$ cat src/rtl/fir_out_buffer.sv
// Output buffer for the FIR core: decimator followed by a first-word-fall-through
// FIFO with level interrupt and sticky overflow / drop counting.
module fir_out_buffer #(
  parameter int unsigned DATA_W = 32,
  parameter int unsigned DEPTH  = 16,
  parameter int unsigned ADDR_W = 4
) (
  input  logic                     clk,
  input  logic                     rst_n,
  input  logic [7:0]               decim,
  input  logic                     clear,
  input  logic                     in_valid,
  input  logic signed [DATA_W-1:0] in_sample,
  output logic                     m_valid,
  output logic [DATA_W-1:0]        m_data,
  input  logic                     m_ready,
  input  logic [ADDR_W:0]          thresh,
  output logic [ADDR_W:0]          level,
  output logic                     irq_level,
  output logic                     overflow,
  input  logic                     ovf_clr,
  output logic [15:0]              drop_cnt
);

  localparam int unsigned LVL_W = ADDR_W + 1;
  localparam logic [LVL_W-1:0] FULL_LVL = LVL_W'(DEPTH);

  logic [DATA_W-1:0] mem [DEPTH];
  logic [ADDR_W-1:0] wr_ptr;
  logic [ADDR_W-1:0] rd_ptr;
  logic [LVL_W-1:0]  lvl;
  logic [LVL_W-1:0]  lvl_nxt;
  logic [7:0]        dcnt;
  logic [7:0]        dcnt_nxt;
  logic              keep;
  logic              pop;
  logic              full;
  logic              wr;
  logic              drop;
  logic              irq_nxt;

  // Decimator: a stale count above the new factor is treated as already wrapped.
  always_comb begin
    keep     = 1'b0;
    dcnt_nxt = dcnt;
    if (in_valid) begin
      if (decim <= 8'd1) begin
        keep     = 1'b1;
        dcnt_nxt = 8'd0;
      end else if (dcnt >= decim) begin
        keep     = 1'b0;
        dcnt_nxt = 8'd1;
      end else begin
        keep     = (dcnt == 8'd0);
        dcnt_nxt = (dcnt == (decim - 8'd1)) ? 8'd0 : dcnt + 8'd1;
      end
    end
  end

  // FIFO handshake: a pop frees the slot that a write at full may reuse.
  always_comb begin
    pop   = (lvl != '0) && m_ready;
    full  = (lvl == FULL_LVL);
    wr    = keep && (!full || pop);
    drop  = keep && full && !pop;
    case ({wr, pop})
      2'b10:   lvl_nxt = lvl + LVL_W'(1);
      2'b01:   lvl_nxt = lvl - LVL_W'(1);
      default: lvl_nxt = lvl;
    endcase
    irq_nxt = (thresh != '0) && (lvl_nxt >= thresh);
  end

  always_ff @(posedge clk) begin
    if (!rst_n || clear) begin
      wr_ptr    <= '0;
      rd_ptr    <= '0;
      lvl       <= '0;
      dcnt      <= 8'd0;
      irq_level <= 1'b0;
      overflow  <= 1'b0;
      drop_cnt  <= 16'd0;
    end else begin
      dcnt      <= dcnt_nxt;
      lvl       <= lvl_nxt;
      irq_level <= irq_nxt;
      if (wr)  wr_ptr <= wr_ptr + ADDR_W'(1);
      if (pop) rd_ptr <= rd_ptr + ADDR_W'(1);
      if (drop) begin
        overflow <= 1'b1;
        if (ovf_clr)                  drop_cnt <= 16'd1;
        else if (drop_cnt != 16'hFFFF) drop_cnt <= drop_cnt + 16'd1;
      end else if (ovf_clr) begin
        overflow <= 1'b0;
        drop_cnt <= 16'd0;
      end
    end
  end

  // Storage is left unreset; reads are masked while empty.
  always_ff @(posedge clk) begin
    if (rst_n && !clear && wr) mem[wr_ptr] <= in_sample;
  end

  assign level   = lvl;
  assign m_valid = (lvl != '0);
  assign m_data  = m_valid ? mem[rd_ptr] : '0;

endmodule

$ cat config.mk
export PLATFORM = asap7
export DESIGN_NAME = fir_out_buffer
export DESIGN_NICKNAME = d
export VERILOG_FILES = /design/src/rtl/fir_out_buffer.sv
export SDC_FILE = /design/constraint.sdc
export NUM_CORES = 1
export LEC_CHECK = 0
export BUFFER_PORTS_ARGS = -buffer_cell BUFx2_ASAP7_75t_R
export CELL_PAD_IN_SITES_DETAIL_PLACEMENT = 1
export CELL_PAD_IN_SITES_GLOBAL_PLACEMENT = 1
export CORE_MARGIN = 1.2
export CORE_UTILIZATION = 40
export CORNER = WC
export CTS_BUF_LIST = BUFx4_ASAP7_75t_R BUFx8_ASAP7_75t_R
export DETAILED_ROUTE_END_ITERATION = 10
export PLACE_DENSITY = 0.71
export SYNTH_ARGS = -nofsm -noshare
export SYNTH_HDL_FRONTEND = slang
export SYNTH_SLANG_ARGS = --single-unit
$ cat constraint.sdc
# times in ps, capacitances in fF
create_clock -name clk -period 770 [get_ports clk]
set_clock_uncertainty 10 [all_clocks]
set_input_delay 77 -clock clk [delete_from_list [all_inputs] [get_ports clk]]
set_output_delay 77 -clock clk [all_outputs]
set_load 3 [all_outputs]
### Word level (Yosys, flattened, before mapping)

Memories as Yosys holds them, arrays and structs flattened. A register that Yosys moved wholly into a read port is not among the register bits.
Index checks and enable logic that the tools add are counted.

* add/subtract/negate cells: 7
* magnitude comparators: 3
* equal/unequal tests: 5
* muxes and demuxes: 18
* reductions and logical operators: 19

Operators by type and width (count)
* $mux 16: 4
* $mux 32: 1
* $mux 8: 3
* $add 16x1->16 const B: 1
* $ne 16x16->1 const B: 1
* $pmux 5 s2: 1
* $reduce_bool 5->1: 2
* $add 4x1->4 const B: 2
* $add 8x1->8 const B: 1
* $eq 8x8->1: 1
* $ge 8x8->1: 1
* $le 8x1->1 const B: 1
* $logic_not 8->1: 1
* $mux 4: 2
* $sub 8x1->8 const B: 1
* $logic_and 1x1->1: 7
* $mux 1: 7
* $add 5x1->5 const B: 1
* $eq 5x5->1 const B: 1
* $ge 5x5->1: 1
* $sub 5x1->5 const B: 1
* $logic_not 1->1: 4
* $reduce_bool 2->1: 2
* $eq 2x1->1 const B: 1
* other kinds (3): 4

* bits in registers: 39
* bits in writable memories: 512
* input bits: 51
* output and inout port bits: 56
* word-level logic and storage cells: 60
* memories kept: 1

Memory list
* mem: words 16, bits a word 32, rd ports 1, clocked after Yosys merged registers in 1, write ports 1, RTL line 28 `logic [DATA_W-1:0] mem [DEPTH];`

### Longest topological paths before layout

Gate-level depths: netlist of the first run.

* word-level depth: 9
* depth in mapped cells: 17
* depth with buffers taken out: 14

### Least setup slack after synthesis of the first run

OpenSTA, ideal clock, no wires.

* path kind: register -> register
* start point: register lvl[2] (netlist: level[2])
* end point: register irq_level
* setup time: 26.8 ps
* arrival: 740.7 ps
* data required time: 733.2 ps
* slack: -7.5 ps
* cell stages (with the launch flop): 18
* buffers on the path: 3
* period minus slack after synthesis: 777.5 ps
* cells stage by stage: DFFHQNx1 -> AND4x1 -> AO21x1 -> BUFx3 -> AO21x1 -> AO21x1 -> BUFx3 -> INVx3 -> FAx1 -> FAx1 -> AND2x2 -> AO22x1 -> XNOR2x2 -> INVx1 -> AO22x1 -> OA222x2 -> OA211x2 -> BUFx6f

* cells in the longest elaborated chain, start to end: 8
* elaborated cells between the ends (all ways): 13

Ends and longest elaborated chain
* start, declared: RTL line 31 `logic [LVL_W-1:0] lvl;`
* start signal, assigned: RTL line 85 `lvl <= lvl_nxt;`
* $eq 5x5->1 or $reduce_bool 5->1 (tied branches): RTL line 63, 62
* $logic_not 1->1 or $logic_and 1x1->1 (tied branches): RTL line 64, 62
* $logic_or 1x1->1: RTL line 64 `wr = keep && (!full || pop);`
* $logic_and 1x1->1: RTL line 64
* $eq 2x1->1 or $eq 2x2->1 (tied branches): RTL line 66 `case ({wr, pop})`
* $pmux 5 s2 (*): RTL line 66
* $ge 5x5->1 (*): RTL line 71 `irq_nxt = (thresh != '0) && (lvl_nxt >= thresh);`
* $logic_and 1x1->1 (*): RTL line 71
* end signal, assigned: RTL line 86 `irq_level <= irq_nxt;`
* end, declared: RTL line 19 `output logic irq_level,`

Mark *: on every way between the ends. The rest lies on a longest branch, timed or not.
A chain may end at the register's enable or synchronous reset.

### Worst setup path after layout of the first run

* start point: register dcnt[5]
* end point: register irq_level

* cells in the longest elaborated chain, start to end: 9
* elaborated cells between the ends (all ways): 11

Ends and longest elaborated chain
* start, declared: RTL line 33 `logic [7:0] dcnt;`
* start signal, assigned: RTL line 84 `dcnt <= dcnt_nxt;`
* $ge 8x8->1 or $logic_not 8->1 (tied branches): RTL line 50, 54
* $mux 1 (*): RTL line 50 `end else if (dcnt >= decim) begin`
* $mux 1 (*): RTL line 47 `if (decim <= 8'd1) begin`
* $mux 1 (*): RTL line 46 `if (in_valid) begin`
* $logic_and 1x1->1 (*): RTL line 64
* $eq 2x1->1 or $eq 2x2->1 (tied branches): RTL line 66
* $pmux 5 s2 (*): RTL line 66
* $ge 5x5->1 (*): RTL line 71
* $logic_and 1x1->1 (*): RTL line 71

Marked as above.

==> out/metrics.yaml, run 1 <==
routing:
  m2_length_um: 4010
  ant_nets: 0
  wl_um: 9700
  drt_iter0_markers: 614
  num_vias: 27800
  dr.pass1.iters: 4
  viasPerCell: 7.93
  wl_m3_um: 4720
  routedWlPerCell_um: 2.77
  remaining_drc_errors: 0
  wl_m4_um: 779
worst_setup_path:
  critPathRequiredTime_ps: 868
  endpoint_kind: "register"
  worstSetupStartpointType: "register"
  cp_max_fo: 6
  criticalPathCategory: "register to register"
  critPathLaunch: "dcnt[5]$_SDFFE_PP0P_"
  reg2reg_from: "dcnt[5]$_SDFFE_PP0P_"
  arrival_ps: 849
sta:
  layout_worst_path_cycle_share: 0.976
  slew_viol_final: 0
  max_freq_mhz: 1330
  slew_headroom: 0.0657
  fin_hold_ws_ps: 10.3
  setup_viol: 0
  setup_ws_ps: 18.8
  period_needed_ps: 751
  tightestPinTransition_ps: 299
  hold_viol: 0
die:
  rows: 115
  io_pins: 107
  start_util: 0.403
  die_h_um: 33.7
  core_region_area_sq_um: 969
  fp.dieArea_sq_mm: 0.00113
  chipWidth_um: 33.7
synth:
  synth_seq_cells: 555
  synthFlopType: "DFFHQNx1"
  netlist.area_leader.share: 0.414
  syn-instance-count: 3142
  seq_area_frac_synth: 0.414
  synthTopCellsByArea: "DFFHQNx1 (41%), OA21x2 (15%), NAND2x1 (14%)"
  synth_area_leader_cell: "DFFHQNx1"
  synth_area_sq_um: 391
  syn_nets: 3195
  avgSynthCellArea_sq_um: 0.124
  async_flop_share: 0
  ys_types: 36
  ys_warn_count: 1
finish:
  layout-drive-gt1-share: 0.391
  area_growth_pct: 6.64
  n_antenna_cell: 0
  nets: 3214
  final_common_cell: "NAND2x1"
  fill_cells: 5989
  layout_common_cells: "NAND2x1 (624), OA21x2 (562), DFFHQNx1 (551)"
power_and_ir_drop:
  p_leak_nw: 5860
  p_per_area_mw_per_mm2: 3690
  ir_drop_v: 0.00113
grt:
  grt_pass1_wl_um: 14700
  grt_max_degree: 77
  grt-ovfl-total: 0
  grt_pass1_vias: 26300
  grt_usage: 0.100
clock_tree:
  numCtsBuffers: 74
  htreeDepth: 3
  clock-sinks: 555
  path_clk_slew_ps: 23
  cts_buffer_depth: 3
  clk-insertion-delay-late_ps: 129
  cts_tree: "built"
  cts-root-buf: "BUFx8"
job:
  maxCapViolations: 0
place:
  dp_slack_ps: 8.12
  gp_congestion: 0.546
  portBuffers: 106
  place_hpwl_um: 5830
hold_path:
  hp-start: "in_sample[1]"
  hold_class: "primary input to register"
status:
  run_status: "finished, final reports clean"
repair_timing:
action,in CTS,in global routing
cloned,0,0
pin swaps,0,6
hold buffers,9,1
setup buffers,3,2
endpoints found under the setup margin,5,6
endpoints found under the hold margin,54,5
resized for setup,1,7
synthesized netlist by cell type (5+ instances only):
| cell type | count |
|---|---|
| AO21x1 | 215 |
| OR4x1 | 15 |
| AND3x1 | 52 |
| NOR2x1 | 48 |
| XNOR2x2 | 15 |
| DFFHQNx1 | 555 |
| NAND2x2 | 10 |
| OA211x2 | 263 |
| BUFx2 | 256 |
| INVx1 | 312 |
| NAND2x1 | 624 |
| BUFx3 | 12 |
| OA21x2 | 562 |
| OR3x1 | 110 |
| AOI21x1 | 8 |
| OR2x2 | 8 |
| BUFx6f | 5 |
| AND2x2 | 31 |
| AND4x1 | 8 |
logic make-up after synthesis:
| kind of cell | share of synthesized area |
|---|---|
| adder cells (fa/ha/maj) | 0.00205 |
| AND/OR/NAND/NOR | 0.207 |
| AO/OA/AOI/OAI | 0.282 |
| buffers and inverters | 0.0874 |
| flip-flops | 0.414 |
| XOR/XNOR | 0.00783 |
flip-flops by register name (all words and copies together), names as in the netlist, named ones only:
| register | flops |
|---|---|
| irq_level | 1 |
| rd_ptr | 4 |
| wr_ptr | 4 |
| level | 5 |
| mem | 512 |
| overflow | 1 |
| drop_cnt | 16 |
| dcnt | 8 |
cell type report:
type                            instances  area, sq um  area share
Tap cell                              288         8.40      0.0201
Timing Repair Buffer                  216         17.8      0.0428
Clock buffer                          119         19.0      0.0456
Sequential cell                       555          162       0.388
Multi-Input combinational cell       2001          195       0.468
Inverter                              313         13.8      0.0332
Clock inverter                         14        0.948     0.00227
stage by stage:
stage | power [mW] | util | area [sq um] | setup TNS [ps] | std cells
final | 1.54 | 0.430 | 417 | 0 | 3506
after CTS | 1.54 | 0.430 | 417 | 0 | 3503
after global routing | 1.58 | 0.430 | 417 | -2.01 | 3506
after global placement | 0.935 | 0.408 | 396 | 0 | 3358
after floorplan | 0.901 | - | 391 | 0 | 3142
after detailed placement | 0.937 | 0.408 | 396 | 0 | 3358
metal layers:
layer | global-route usage | part of all wire | vias up
M2 | 0.240 | 0.41 | 15800
M7 | 0 | 0 | -
M1 | - | - | 10500
M4 | 0.0219 | 0.080 | 220
M3 | 0.207 | 0.49 | 1236
M6 | 0 | 0 | 0
M5 | 0.0183 | 0.021 | 2
where the power goes:
part / total, mW / switching, mW / leakage, nW / internal (mW)
clock: 0.621 / 0.250 / 365 / 0.371
combinational: 0.186 / 0.0781 / 3770 / 0.104
sequential: 0.729 / 0.0156 / 1720 / 0.712
path summary, 6_finish.rpt:
kind | endpoint | slack, ps | depth (start not counted)
setup / recovery | irq_level$_SDFF_PP0_ | 19 | 14
hold / removal | mem[8][1]$_DFFE_PP_ | 10 | 2
hold reg to reg | mem[7][1]$_DFFE_PP_ | 88 | 2
setup reg to reg | irq_level$_SDFF_PP0_ | 19 | 14
worst max-delay path: stages, from the launching register on:
cell and delay [ps]:
DFFHQNx1 104, XNOR2x2 69, OR4x1 59, AO21x1 46
AO21x2 50, INVx3 16, FAx1 41, FAx1 59
AND2x2 41, AO22x1 35, XNOR2x2 58, INVx1 19
AO22x1 37, OA222x2 47, OA211x2 37
(Power assumes the default switching activity.)
==> inputs of run 2 (changes only) <==
--- a/config.mk
+++ b/config.mk
@@ -5,6 +5,7 @@
 export SDC_FILE = /design/constraint.sdc
 export NUM_CORES = 1
 export LEC_CHECK = 0
+export ABC_AREA = 1
 export BUFFER_PORTS_ARGS = -buffer_cell BUFx2_ASAP7_75t_R
 export CELL_PAD_IN_SITES_DETAIL_PLACEMENT = 1
 export CELL_PAD_IN_SITES_GLOBAL_PLACEMENT = 1
==> run 2 against run 1 <==
Die area shrank 2.4%. Synthesized area is 2.6% lower. Wire length decreased by 5.1%. Synthesized cell count is 2.1% lower. Design area decreased by 3.1%. Critical path depth down 7. Fmax increased by 0.32%. Via count fell by 4.6%. Sequential share of layout area is 1.2 points higher. Sequential cell count stayed put. Clock power shrank 3.7%. Critical path type is now register to primary output. Largest cell class unchanged.
==> out/metrics.yaml, run 2 <==
clock_tree:
  cts_tree: "built"
  cts-root-buf: "BUFx8"
  path_clk_slew_ps: 23  # about the same
  cts_buffer_depth: 3  # unchanged
  clock-sinks: 555  # unchanged
  htreeDepth: 3  # unchanged
  numCtsBuffers: 72  # -2.7%
  clk-insertion-delay-late_ps: 130  # about the same
finish:
  largest_reg_flops: 512  # unchanged
  nets: 3170  # -1.4%
  final_common_cell: "AO21x1"
  stdcell_count: 3451  # -1.6%
  regMostFlops: "mem"
  layout-drive-gt1-share: 0.174  # -0.217
  n_antenna_cell: 0  # unchanged
  reg_top3: "mem: 512 flops, drop_cnt: 16 flops, dcnt: 8 flops"
  area_growth_pct: 6.11
  layout_common_cells: "AO21x1 (1,113), DFFHQNx1 (551), NOR2x1 (460)"
  fill_cells: 5827  # -2.7%
hold_path:
  hold_class: "primary input to register"
  hp-start: "ovf_clr"
  hold_depth: 3  # +1
  holdPathEnd: "drop_cnt[8]$_SDFFE_PP0P_"
routing:
  viasPerCell: 7.68  # -3.1%
  num_vias: 26500  # -4.6%
  remaining_drc_errors: 0  # unchanged
  ant_nets: 0  # unchanged
  wl_um: 9210  # -5.1%
  routedWlPerCell_um: 2.67  # -3.5%
  dr.pass1.iters: 4  # unchanged
  drt_iter0_markers: 562  # -8.5%
place:
  gp_congestion: 0.551  # +0.97%
  place_hpwl_um: 5620  # -3.7%
  dp_cells: 3282  # -2.3%
  dp_slack_ps: 7.62  # -0.495 ps
  portBuffers: 106  # unchanged
synth:
  synth_area_sq_um: 381  # -2.6%
  synth_area_leader_cell: "DFFHQNx1"
  synthFlopType: "DFFHQNx1"
  syn-instance-count: 3077  # -2.1%
  synth_seq_cells: 555  # unchanged
  seq_area_frac_synth: 0.425  # +0.0109
  ys_types: 35  # -2.8%
  ys_warn_count: 1  # unchanged
  avgSynthCellArea_sq_um: 0.124  # -0.51%
  synthTopCellsByArea: "DFFHQNx1 (42%), AO21x1 (26%), NOR2x1 (11%)"
  yosysMostFrequentCell: "AO21x1"
  synth_common_cells: "AO21x1 (1,113), DFFHQNx1 (555), NOR2x1 (460)"
  syn_nets: 3130  # -2.0%
  netlist.area_leader.share: 0.425  # +0.0109
  async_flop_share: 0  # unchanged
sta:
  setup_viol: 0  # unchanged
  max_freq_mhz: 1340  # +0.32%
  tightestPinTransition_ps: 304  # +5.35 ps
  slew_viol_final: 0  # unchanged
  layout_worst_path_cycle_share: 0.973  # -0.00309
  setup_ws_ps: 21.2  # +2.38 ps
  period_needed_ps: 749  # -2.38 ps
  slew_headroom: 0.0489  # -0.0167
  hold_viol: 0  # unchanged
grt:
  grt_pass1_vias: 26000  # -1.2%
  grt_max_degree: 117  # +52%
  grt-ovfl-total: 0  # unchanged
  grt_usage: 0.0976  # -0.00284
  grt_pass1_wl_um: 14000  # -4.4%
power_and_ir_drop:
  power_mw: 1.49  # -3.2%
  p_per_area_mw_per_mm2: 3680  # -0.18%
  p_leak_nw: 5390  # -8.0%
  ir_drop_v: 0.00133  # +18%
die:
  io_pins: 107  # unchanged
  chipWidth_um: 33.3  # -1.2%
  core_region_area_sq_um: 939  # -3.1%
  fp.dieArea_sq_mm: 0.00111  # -2.4%
  start_util: 0.406  # +0.00222
  die_h_um: 33.3  # -1.2%
  rows: 113  # -1.7%
worst_setup_path:
  reg2reg_from: "dcnt[5]$_SDFFE_PP0P_"
  endpoint_kind: "primary output"
  critPathRequiredTime_ps: 683  # -185 ps
  criticalPathCategory: "register to primary output"
  cp_max_fo: 116  # +110
  crit_path_cell_trace: "BUFx6f -> AO21x1 -> AO21x1 -> AO21x1 -> AO21x1 -> AOI21x1 -> BUFx2"
  cpMaxStageDelayCell: "DFFHQNx3"
  path_delay_family: "compound AO/OA/AOI/OAI gates"
  rr_worst_depth: 19  # +5
  r2r_slack_ps: 27  # +8 ps
  cpMostUsedCell: "AO21x1"
  cpPeakStageDelay_ps: 133  # +29 ps
  path_buf_inv: 2  # unchanged
  arrival_ps: 662  # -188 ps
  r2r_end: "irq_level$_SDFF_PP0_"
  worstSetupStartpointType: "register"
job:
  maxCapViolations: 0  # unchanged
status:
  run_status: "finished, final reports clean"
## run 2: cell types whose count changed after synthesis, moves of 28 or more
cell / previous run / this run
AOI21x1: 8 / 60
BUFx6f: 5 / 33
NOR2x1: 48 / 460
OR3x1: 110 / 16
AND3x1: 52 / 21
INVx1: 312 / 206
OA211x2: 263 / 4
AO21x1: 215 / 1113
BUFx3: 12 / 50
OA21x2: 562 / 106
NAND2x1: 624 / 135
BUFx2: 256 / 171
## run 2: timing repair
action,in CTS,in global routing
pin swaps,0,3
resized for setup,3,0
setup buffers,0,7
endpoints found under the hold margin,328,0
endpoints found under the setup margin,6,1
gates cloned,0,0
hold buffers,37,0
## run 2: worst register-to-register path: stages (launching register included)
cell	delay, ps
DFFHQNx1	108
NOR2x1	38
OAI21x1	32
INVx1	24
AOI21x1	22
OAI21x1	31
OAI21x1	35
NAND2x1	35
NAND2x2	28
INVx3	27
FAx1	62
FAx1	50
INVx1	34
AND2x2	39
INVx1	18
NAND3x1	27
NAND2x1	32
NAND2x1	28
OAI21x1	20
AOI21x1	19
## run 2: cell families after synthesis
kind of cell / share of synthesized area
AO/OA/AOI/OAI: 0.319
AND/OR/NAND/NOR: 0.163
flip-flops: 0.425
buffers and inverters: 0.0864
XOR/XNOR: 0.00593
adder cells (fa/ha/maj): 0.00107
## run 2: layer usage
layer / routed length (um) / up-vias / global-route usage
M1: - / 10300 / -
M2: 3860 / 14900 / 0.234
M3: 4480 / 1120 / 0.203
M4: 675 / 162 / 0.0201
M5: 189 / 2 / 0.0157
M6: 3 / 0 / 0
M7: 0 / - / 0
## run 2: how the worst max path moves through the flow
stage,endpoint,slack [ps],cells after the start
final,m_data[21],21,7
after global routing,irq_level$_SDFF_PP0_,-5,19
after CTS,irq_level$_SDFF_PP0_,6,19
after detailed placement,irq_level$_SDFF_PP0_,8,19
after global placement,irq_level$_SDFF_PP0_,33,19
after floorplan,irq_level$_SDFF_PP0_,23,16
## run 2: final cells by class
class | instances | area [sq um] | area share
flip-flops and latches | 555 | 162 | 0.401
well taps | 283 | 8.25 | 0.0204
repair buffers | 230 | 19.2 | 0.0476
clock buffers | 114 | 18.2 | 0.0450
multi-input cells | 2044 | 186 | 0.461
clock inverters | 11 | 0.729 | 0.00180
inverters | 214 | 9.62 | 0.0238
## run 2: through the flow
stage	area [sq um]	TNS, ps	hold slack [ps]	util
3_3_place_gp	382	0	68.3	0.407
2_1_floorplan	381	0	65.6	-
4_1_cts	404	0	0.160	0.430
6_report	404	0	8.52	0.430
3_5_place_dp	382	0	68.9	0.407
5_1_grt	404	-5.49	0.0976	0.430
## run 2: power by group
| part | switching, mW | total [mW] | internal (mW) | leakage [nW] |
|---|---|---|---|---|
| Sequential | 0.0191 | 0.741 | 0.720 | 1730 |
| Combinational | 0.0713 | 0.149 | 0.0739 | 3320 |
| Clock | 0.243 | 0.598 | 0.354 | 347 |
==> inputs of run 3 (changes only) <==
--- a/config.mk
+++ b/config.mk
@@ -14,7 +14,7 @@
 export CORNER = WC
 export CTS_BUF_LIST = BUFx4_ASAP7_75t_R BUFx8_ASAP7_75t_R
 export DETAILED_ROUTE_END_ITERATION = 10
-export PLACE_DENSITY = 0.71
+export PLACE_DENSITY = 0.69
 export SYNTH_ARGS = -nofsm -noshare
 export SYNTH_HDL_FRONTEND = slang
 export SYNTH_SLANG_ARGS = --single-unit
==> constraint.sdc (replaced) <==
# times in ps, capacitances in fF
create_clock -name clk -period 820 [get_ports clk]
set_clock_uncertainty 10 [all_clocks]
set_input_delay 82 -clock clk [delete_from_list [all_inputs] [get_ports clk]]
set_output_delay 82 -clock clk [all_outputs]
set_load 3 [all_outputs]
==> run 3 against run 2 <==
Global-route usage about the same. Sequential power down 6.2%. Clock power shrank 4.2%. Final cell count decreased by 0.64%. Clock-buffer cell count fell by 2. Sequential cell count did not move. Via count fell by 0.57%. Register-to-register slack improved by 18 ps. Setup slack better by 16 ps. Die area stayed put. Core utilization down 0.18 points. Non-clock buffer count shrank 26. Critical endpoint is now m_data[6]. Highest routed layer is now M5.
==> out/metrics.yaml, run 3 (same netlist as run 2, synthesis figures left out) <==
status:
  run_status: "finished, final reports clean"
worst_setup_path:
  cp_max_fo: 41  # -65%
  endpoint_kind: "primary output"
  criticalPathCategory: "register to primary output"
  cpMostUsedCell: "AO21x1"
  critPathRequiredTime_ps: 728  # +45 ps
  crit_path_cell_trace: "INVx4 -> BUFx5 -> AO21x1 -> AO21x1 -> AO21x1 -> AO21x1 -> AOI21x1 -> BUFx2"
  cpPeakStageDelay_ps: 146  # +12 ps
  r2r_end: "irq_level$_SDFF_PP0_"
  r2r_slack_ps: 45  # +18 ps
  reg2reg_from: "dcnt[4]$_SDFFE_PP0P_"
  worstSetupStartpointType: "register"
  rr_worst_depth: 20  # +1
  cpMaxStageDelayCell: "DFFHQNx3"
  arrival_ps: 690  # +29 ps
power_and_ir_drop:
  ir_drop_v: 0.00120  # -10%
  power_mw: 1.41  # -5.4%
  p_per_area_mw_per_mm2: 3490  # -5.0%
  p_leak_nw: 5340  # -0.96%
hold_path:
  hp-start: "in_sample[17]"
  holdPathEnd: "mem[0][17]$_DFFE_PP_"
  hold_class: "primary input to register"
  hold_depth: 2  # -1
die:
  fp.dieArea_sq_mm: 0.00111  # unchanged
  chipWidth_um: 33.3  # unchanged
  start_util: 0.406  # unchanged
  core_region_area_sq_um: 939  # unchanged
  rows: 113  # unchanged
  die_h_um: 33.3  # unchanged
  io_pins: 107  # unchanged
sta:
  slew_viol_final: 0  # unchanged
  period_needed_ps: 782
  layout_worst_path_cycle_share: 0.954
  grt_setup_unrepaired: "false"
  fin_hold_ws_ps: 8.69  # +0.173 ps
  hold_viol: 0  # unchanged
  setup_ws_ps: 37.5  # +16.4 ps
  max_freq_mhz: 1280
  slew_headroom: 0.0855  # +0.0366
  tns_ps: 0  # unchanged
  setup_viol: 0  # unchanged
  tightestPinTransition_ps: 293  # -11.7 ps
place:
  dp_slack_ps: 57.9  # +50.2 ps
  portBuffers: 106  # unchanged
  post_dp_cell_area_sq_um: 381  # -0.32%
  dp_cells: 3269  # -0.40%
  place_hpwl_um: 5420  # -3.5%
  gp_congestion: 0.539  # -2.3%
finish:
  final_area_sq_um: 402  # -0.42%
  n_antenna_cell: 0  # unchanged
  final_common_cell: "AO21x1"
  layout-drive-gt1-share: 0.168  # -0.00578
  area_growth_pct: 5.66
  layout_common_cells: "AO21x1 (1,113), DFFHQNx1 (551), NOR2x1 (460)"
  stdcell_count: 3429  # -0.64%
  utilization: 0.429  # -0.00180
  regMostFlops: "mem"
  reg_top3: "mem: 512 flops, drop_cnt: 16 flops, dcnt: 8 flops"
  largest_reg_flops: 512  # unchanged
  nets: 3144  # -0.82%
routing:
  remaining_drc_errors: 0  # unchanged
  routedWlPerCell_um: 2.69  # +0.62%
  drt_iter0_markers: 530  # -5.7%
  ant_nets: 0  # unchanged
  num_vias: 26400  # -0.57%
  dr.pass1.iters: 4  # unchanged
  viasPerCell: 7.69  # about the same
  wl_um: 9210  # about the same
grt:
  grt_pass1_vias: 25500  # -2.0%
  grt_pass1_wl_um: 14000  # -0.19%
  grt_max_degree: 87  # -26%
  grt-ovfl-total: 0  # unchanged
  grt_usage: 0.0978  # +0.000176
clock_tree:
  cts_buffer_depth: 3  # unchanged
  clk-insertion-delay-late_ps: 131  # about the same
  path_clk_slew_ps: 22  # about the same
  htreeDepth: 3  # unchanged
  postCtsSetupRepairBufs: 0  # unchanged
  numCtsBuffers: 72  # unchanged
  clock-sinks: 555  # unchanged
  cts_tree: "built"
  cts-root-buf: "BUFx8"
job:
  maxCapViolations: 0  # unchanged
run 3: final cells by class:
class                      instances  area, sq um
multi-input combinational       2044          186
timing repair buffer             204         16.9
fill                            5769          537
inverter                         214         9.62
clock inverter                    17         1.25
clock buffer                     112         18.3
sequential                       555          162
tap                              283         8.25
run 3: how the worst max path moves through the flow:
stage,endpoint,slack [ps],cells past startpoint
CTS,m_data[9],31,8
detailed placement,irq_level$_SDFF_PP0_,58,19
global placement,irq_level$_SDFF_PP0_,69,19
finish,m_data[6],38,8
floorplan,irq_level$_SDFF_PP0_,73,16
global route,m_data[9],3,8
run 3: power by group:
| group | internal (mW) | switching [mW] |
|---|---|---|
| Sequential | 0.676 | 0.0179 |
| Combinational | 0.0692 | 0.0655 |
| Clock | 0.338 | 0.234 |
run 3: worst max-delay path, delay by kind of cell (launching register included):
family | cells | cell delay, ps
AO/OA/AOI/OAI | 5 | 150
buffers and inverters | 3 | 236
flip-flops | 1 | 146
run 3: per-layer routing:
metal	vias up	routed length (um)	track usage
M7	-	0	0
M3	1014	4630	0.210
M4	168	582	0.0194
M2	14900	3810	0.227
M6	0	0	0
M1	10300	-	-
M5	0	191	0.0172
run 3: what timing repair did:
action,4_1_cts,5_1_grt
hold buffers,27,4
endpoints found under the hold margin,172,10
gates resized for setup,0,0
